`config.mk`:
```
export PLATFORM = ihp-sg13g2
export DESIGN_NAME = adsr_envelope_bank
export DESIGN_NICKNAME = d
export VERILOG_FILES = /design/src/rtl/adsr_envelope_bank.sv
export SDC_FILE = /design/constraint.sdc
export NUM_CORES = 2
export LEC_CHECK = 0
export BUFFER_PORTS_ARGS = -buffer_cell sg13g2_buf_2
export CORE_MARGIN = 35
export CORE_UTILIZATION = 60
export DETAILED_ROUTE_END_ITERATION = 12
export PLACE_DENSITY_LB_ADDON = 0.08
export SLEW_MARGIN = 10
export SYNTH_ARGS = -nofsm -noshare
export SYNTH_HDL_FRONTEND = slang
export SYNTH_SLANG_ARGS = --single-unit
```
`constraint.sdc`:
```
create_clock -name clock_50_000_000 -period 4.45 [get_ports clock_50_000_000]
set_clock_uncertainty 0.1 [all_clocks]
set_input_delay 0.6675 -clock clock_50_000_000 [delete_from_list [all_inputs] [get_ports clock_50_000_000]]
set_output_delay 0.6675 -clock clock_50_000_000 [all_outputs]
set_load 0.005 [all_outputs]
```
`src/rtl/adsr_envelope_bank.sv`:
```
// Multi-voice ADSR envelope bank sharing one prescaled update tick.
// Optional macro ADSR_EXP_RELEASE_EN selects an exponential-like release tail.
package CONFIG;
  localparam int AUDIO_BIT_WIDTH = 16;
endpackage

module adsr_envelope_bank #(
  parameter int VOICES      = 8,
  parameter int LEVEL_WIDTH = CONFIG::AUDIO_BIT_WIDTH,
  parameter int TICK_DIVIDE = 1024
) (
  input  logic                                  clock_50_000_000,
  input  logic                                  reset_l,
  input  logic [LEVEL_WIDTH-1:0]                attack_step,
  input  logic [LEVEL_WIDTH-1:0]                decay_step,
  input  logic [LEVEL_WIDTH-1:0]                sustain_level,
  input  logic [LEVEL_WIDTH-1:0]                release_step,
  input  logic [VOICES-1:0]                     note_on,
  input  logic [VOICES-1:0]                     note_off,
  output logic [VOICES-1:0][LEVEL_WIDTH-1:0]    envelope,
  output logic [VOICES-1:0]                     active,
  output logic [VOICES-1:0]                     envelope_end
);

  localparam int CW = (TICK_DIVIDE > 1) ? $clog2(TICK_DIVIDE) : 1;
  localparam logic [LEVEL_WIDTH-1:0] MAX_LEVEL = '1;

  typedef enum logic [2:0] {
    IDLE,
    ATTACK,
    DECAY,
    SUSTAIN,
    RELEASE
  } state_t;

  logic [CW-1:0] r_tickCount;
  logic          w_tick;

  assign w_tick = (r_tickCount == CW'(TICK_DIVIDE - 1));

  always_ff @(posedge clock_50_000_000 or negedge reset_l) begin
    if (!reset_l) begin
      r_tickCount <= '0;
    end else if (w_tick) begin
      r_tickCount <= '0;
    end else begin
      r_tickCount <= r_tickCount + 1'b1;
    end
  end

  for (genvar v = 0; v < VOICES; v++) begin : g_voice
    state_t                 r_state;
    logic [LEVEL_WIDTH-1:0] r_level;
    logic                   r_end;
    logic [LEVEL_WIDTH:0]   w_attackSum;
    logic [LEVEL_WIDTH:0]   w_releaseDec;
    logic                   w_decayDone;
    logic                   w_releaseDone;

    assign w_attackSum = {1'b0, r_level} + {1'b0, attack_step};
`ifdef ADSR_EXP_RELEASE_EN
    assign w_releaseDec = {1'b0, r_level >> 3} + {1'b0, release_step};
`else
    assign w_releaseDec = {1'b0, release_step};
`endif
    // Level lands on the sustain floor when the step would cross it (or it already sits below).
    assign w_decayDone   = (r_level <= sustain_level) ||
                           ((r_level - sustain_level) <= decay_step);
    assign w_releaseDone = (w_releaseDec >= {1'b0, r_level});

    // Triggers override the tick update; note_on keeps the level for a click-free retrigger.
    always_ff @(posedge clock_50_000_000 or negedge reset_l) begin
      if (!reset_l) begin
        r_state <= IDLE;
        r_level <= '0;
        r_end   <= 1'b0;
      end else begin
        r_end <= 1'b0;
        if (note_on[v]) begin
          r_state <= ATTACK;
        end else if (note_off[v] && (r_state == ATTACK || r_state == DECAY ||
                                     r_state == SUSTAIN)) begin
          r_state <= RELEASE;
        end else if (w_tick) begin
          case (r_state)
            ATTACK: begin
              if (w_attackSum >= {1'b0, MAX_LEVEL}) begin
                r_level <= MAX_LEVEL;
                r_state <= DECAY;
              end else begin
                r_level <= w_attackSum[LEVEL_WIDTH-1:0];
              end
            end
            DECAY: begin
              if (w_decayDone) begin
                r_level <= sustain_level;
                r_state <= SUSTAIN;
              end else begin
                r_level <= r_level - decay_step;
              end
            end
            SUSTAIN: r_level <= sustain_level;
            RELEASE: begin
              if (w_releaseDone) begin
                r_level <= '0;
                r_state <= IDLE;
                r_end   <= 1'b1;
              end else begin
                r_level <= r_level - w_releaseDec[LEVEL_WIDTH-1:0];
              end
            end
            default: r_level <= '0;
          endcase
        end
      end
    end

    assign envelope[v]     = r_level;
    assign active[v]       = (r_state != IDLE);
    assign envelope_end[v] = r_end;
  end

endmodule

```
# == Yosys cells after proc, flatten, opt, wreduce, memory -nomap -nowiden ==
# Index checks and enable logic that the tools add are counted.
# word_totals
register_bits,170
out_inout_bits,144
wordCells,364
# op_classes
add_sub_neg,33
magnitude_cmp,32
eq_ne,57
mux,129
bitwise,16
n_reduce_logical,72
# ops
cell,n
16-bit one-hot mux with 4 select lines,8
16-bit 2-to-1 mux,24
16-bit subtractor,24
16-bit less-or-equal comparator,16
3-bit 2-to-1 mux,48
16-bit by 16-bit adder with 17-bit output,8
17-bit by 16-bit >= comparator with 1-bit output (second input constant),8
16-bit >= comparator,8
3-bit one-hot mux with 3 select lines,8
3-bit by 2-bit equality test with 1-bit output (second input constant),16
3-bit nonzero test,16
1-bit 2-to-1 mux,40
5-bit AND reduction,8
5-bit nonzero test,8
4-bit by 2-bit != test with 1-bit output (second input constant),8
4-bit by 3-bit != test with 1-bit output (second input constant),8
4-bit != test (second input constant),8
3-bit by 1-bit equality test with 1-bit output (second input constant),8
3-bit equality test (second input constant),8
1-bit logical OR,24
3-bit AND reduction,8
1-bit inverter,16
10-bit by 1-bit adder with 10-bit output (second input constant),1
10-bit equality test (second input constant),1
other kinds (2),9

# == Logic depth before layout (Yosys ltp) ==
# depth
ltp_word,8
depth_mapped,26
ltp_nobuf,17

# == Worst setup path after synthesis ==
# Ideal clock, no wire load.
# synth_timing
kind,input to register
start,input sustain_level[1]
end,register g_voice[3].r_level[12]
t_arrival_ns,3.112
setup_slack_ns,1.109
cell_stages,22
path_buffers,5
cell_sequence,buf_8 > buf_16 > nand2b_1 > a221oi_1 > nor3_1 > o21ai_1 > buf_4 > a22oi_1 > a21o_1 > buf_8 > a21o_1 > a221oi_1 > a221oi_1 > and2_1 > a221oi_1 > a221oi_1 > o21ai_1 > and2_1 > buf_8 > mux2_1 > a221oi_1 > a22oi_1
# synth_via
elab_chain_len,5
# synth_rtl
item,line_no,text
"start, declared",16,"input logic [LEVEL_WIDTH-1:0] sustain_level,"
16-bit subtractor,68,((r_level - sustain_level) <= decay_step);
16-bit less-or-equal comparator,68,
1-bit logical OR *,67,assign w_decayDone = (r_level <= sustain_level) ||
16-bit 2-to-1 mux *,95,if (w_decayDone) begin
16-bit one-hot mux with 4 select lines *,85,case (r_state)
"end signal, assigned",91,r_level <= w_attackSum[LEVEL_WIDTH-1:0];
"end signal, assigned",96,r_level <= sustain_level;
"end signal, assigned",99,r_level <= r_level - decay_step;
"end, declared",53,logic [LEVEL_WIDTH-1:0] r_level;
# Mark *: on every way between the ends. The rest lies on a longest branch, timed or not.
# A chain may end at the register's enable or synchronous reset.

# == Worst setup path in the final report ==
# layout_timing
start,input sustain_level[1]
end,register g_voice[2].r_level[5]
# layout_via
elab_chain_len,5
# layout_rtl
item,line_no
16-bit subtractor,68
16-bit less-or-equal comparator,68
1-bit logical OR *,67
16-bit 2-to-1 mux *,95
16-bit one-hot mux with 4 select lines *,85
"end signal, assigned",91
"end signal, assigned",96
"end signal, assigned",99
"end, declared",53
# Marked as above.

==> flow_metrics.py <==
metrics = {
    "run_status": {
        "outcome": "finished with violations",
        "violations": "max-fanout violations",
    },
    "die": {
        "die_h_um": 426,
        "core_mm2": 0.125,
        "die_w_um": 426,
        "fp-row-count": 93,
        "dieArea_mm2": 0.182,
        "pin_count": 226,
        "start_util_pct": 60.9,
        "nWellTaps": 0,
    },
    "timing": {
        "drv_fanout": 1,
        "maxSlewHeadroom_pct": 69.4,
        "finalSetupViolCount": 0,
        "hold_violations": 0,
        "layout_min_cycle_time_ns": 4.20,
        "hold_ws_ns": 0.178,
        "fin_tns_setup_ns": 0,
        "finalCritPeriodShare_pct": 94.3,
        "max_slew.worst_pin.slew_ns": 0.768,
        "max_clock_freq_ghz": 0.238,
        "maxSlewViolCount": 0,
        "rsz0062_at_grt": "no",
    },
    "job": {
        "drv_cap": 0,
    },
    "place": {
        "dpl.hpwl_mm": 216,
        "place_congestion": 0.595,
        "dpl.cell_count": 7053,
        "port_buffers": 225,
    },
    "detailed_routing": {
        "routed-via-count": 53593,
        "wl_metal4_mm": 43.5,
        "drt_iter0_markers": 5589,
        "avgViaCountPerCell": 7.54,
        "wl_metal2_mm": 110,
        "wirelength_mm": 255,
        "drc": 0,
        "first_pass_iters": 5,
        "ant_nets": 0,
        "wl_metal3_mm": 101,
        "wl_per_cell_um": 35.9,
    },
    "cells_and_area": {
        "layout.cells.non_filler": 7112,
        "num-nets-final": 7186,
        "num-fill-cells": 7365,
        "multi_input_area_mm2": 0.0579,
        "drive_gt1_share_pct": 5.69,
        "antennaDiodeCount": 0,
        "area_delta_synth_final_pct": 1.60,
        "seq_area_mm2": 0.00833,
    },
    "critical_path": {
        "crit_required_ns": 4.53,
        "regToRegSetupSlack_ns": 0.47,
        "path_class": "primary input to register",
        "worst_setup_path_start_kind": "primary input",
        "r2r_start": "g_voice[2].r_level[1]",
        "worstPathMaxFanout": 8,
        "arrival_ns": 4.28,
        "critPathLaunch": "sustain_level[1]",
        "endpoint_kind": "register",
    },
    "global_routing": {
        "antenna_found_initial": 0,
        "grt_pass1_wl_mm": 362,
        "grtUsageTotal_pct": 17.3,
        "grt-ovfl-total": 0,
        "grt_pass1_vias": 45576,
        "grt_max_degree": 17,
    },
    "logic_synthesis": {
        "yosysTopAreaCell": "dfrbpq_1",
        "yosys_most_used_dff": "dfrbpq_1",
        "synth_top_area_share_pct": 10.9,
        "syn_inst": 6994,
        "netlist_area_mm2": 0.0762,
        "ys_seq_area_share_pct": 10.9,
        "synth.distinct_cells": 38,
        "postSynthNetCount": 7076,
        "syn_avg_cell_area_um2": 10.9,
        "netlist_top_cells_area": "dfrbpq_1, xnor2_1, o21ai_1",
        "ys_ff_latch": 170,
        "ys_warn_count": 1,
    },
    "clock_tree": {
        "cts-resized-gates": 0,
        "clockBufferDepth": 3,
        "cts_sinks": 170,
        "postCtsSetupBuffers": 0,
        "cts.hold.buffers_added": 0,
        "numCtsBuffers": 49,
        "cts_max_level": 5,
        "insertion_delay_ns": 0.32,
        "cts.clk_slew.worst_paths_ns": 0.02,
        "cts_root_buf": "buf_16",
        "cts_tree": "built",
    },
    "power_and_ir_drop": {
        "power.density_mw_per_mm2": 100,
        "p_total_mw": 7.78,
        "vdd_drop_max_v": 0.00951,
        "p_leak_nw": 3280,
    },
    "hold_path": {
        "min_from": "r_tickCount[2]",
        "hold_class": "register to register",
    },
}
[report_power, final]
| group | switching (mW) | total (mW) | internal, mW |
|---|---|---|---|
| clock network | 0.747 | 2.35 | 1.60 |
| logic | 2.10 | 3.28 | 1.19 |
| registers | 0.0762 | 2.14 | 2.07 |
| total | 2.92 | 7.78 | 4.86 |
[state kept, by name (all words and copies together) (netlist names)]
name	flops
g_voice.r_state	24
g_voice.r_end	8
g_voice.r_level	128
r_tickCount	10
[Yosys cell counts, drive strengths merged (66+ instances only)]
cell type	number
a21o	144
a21oi	550
a221oi	283
a22oi	195
and2	166
buf	900
dfrbpq	170
inv	257
mux2	119
nand2	754
nand2b	186
nand3	229
nand4	107
nor2	746
nor2b	119
nor3	260
nor4	137
o21ai	664
or2	66
xnor2	507
xor2	243
[worst max-delay path: stages]
cell	delay (ns)
buf_2	0.13
inv_1	0.23
o21ai_1	0.16
a221oi_1	0.38
or4_1	0.30
a21oi_1	0.10
nor3_1	0.13
nand4_1	0.15
nor2_1	0.11
a221oi_1	0.16
o21ai_1	0.28
nand4_1	0.18
nand4_1	0.09
o21ai_1	0.08
a22oi_1	0.43
buf_4	0.29
mux2_1	0.19
nor3_1	0.13
a221oi_1	0.06
[final cells by class]
| class | instances | area share, % |
|---|---|---|
| Timing Repair Buffer | 959 | 9.69 |
| Clock buffer | 49 | 2.87 |
| Multi-Input combinational cell | 5667 | 74.8 |
| Inverter | 257 | 1.85 |
| Sequential cell | 170 | 10.8 |
| Clock inverter | 10 | 0.0703 |
[worst paths after layout]
kind / end / depth (start not counted)
max reg2reg: g_voice[2].r_level[5] / 18
min in group asynchronous: r_tickCount[0] / 1
min: r_tickCount[2] / 1
max in group asynchronous: g_voice[7].r_level[6] / 5
min reg2reg: r_tickCount[2] / 1
max: g_voice[2].r_level[5] / 19
[metal layers]
layer / vias to the layer above / share of wire [%] / track usage (%)
Metal2: 24564 / 43 / 42.4
Metal1: 24360 / - / -
Metal3: 4526 / 39 / 24.4
Metal5: - / 0.42 / 0.0167
Metal4: 143 / 17 / 4.67
[layout by cell type (no fill, tap or decap), types with 249 or more instances in the layout]
cell	instances
xnor2_1	507
buf_2	267
buf_1	686
nand2_1	750
nor3_1	249
o21ai_1	664
inv_1	249
nor2_1	740
a221oi_1	283
a21oi_1	530
[metrics by stage]
| stage | setup slack (ns) | instance area [µm²] | util (%) |
|---|---|---|---|
| after floorplan | 1.11 | 76200 | - |
| after global placement | 0.0824 | 75200 | 60.0 |
| after detailed placement | 0.0370 | 75200 | 60.0 |
| after CTS | 0.427 | 77500 | 61.9 |
| after global routing | 0.116 | 77500 | 61.9 |
| final | 0.252 | 77500 | 61.9 |
[logic make-up after synthesis]
logic type,count (synthesis),synth area share [%]
compound gates,1836,25.2
xor+xnor,750,14.3
buf+inv,1157,13.1
flops,170,10.9
mux,119,2.83
simple gates,2962,33.7
Note: power is estimated with default switching activity, not from simulation.
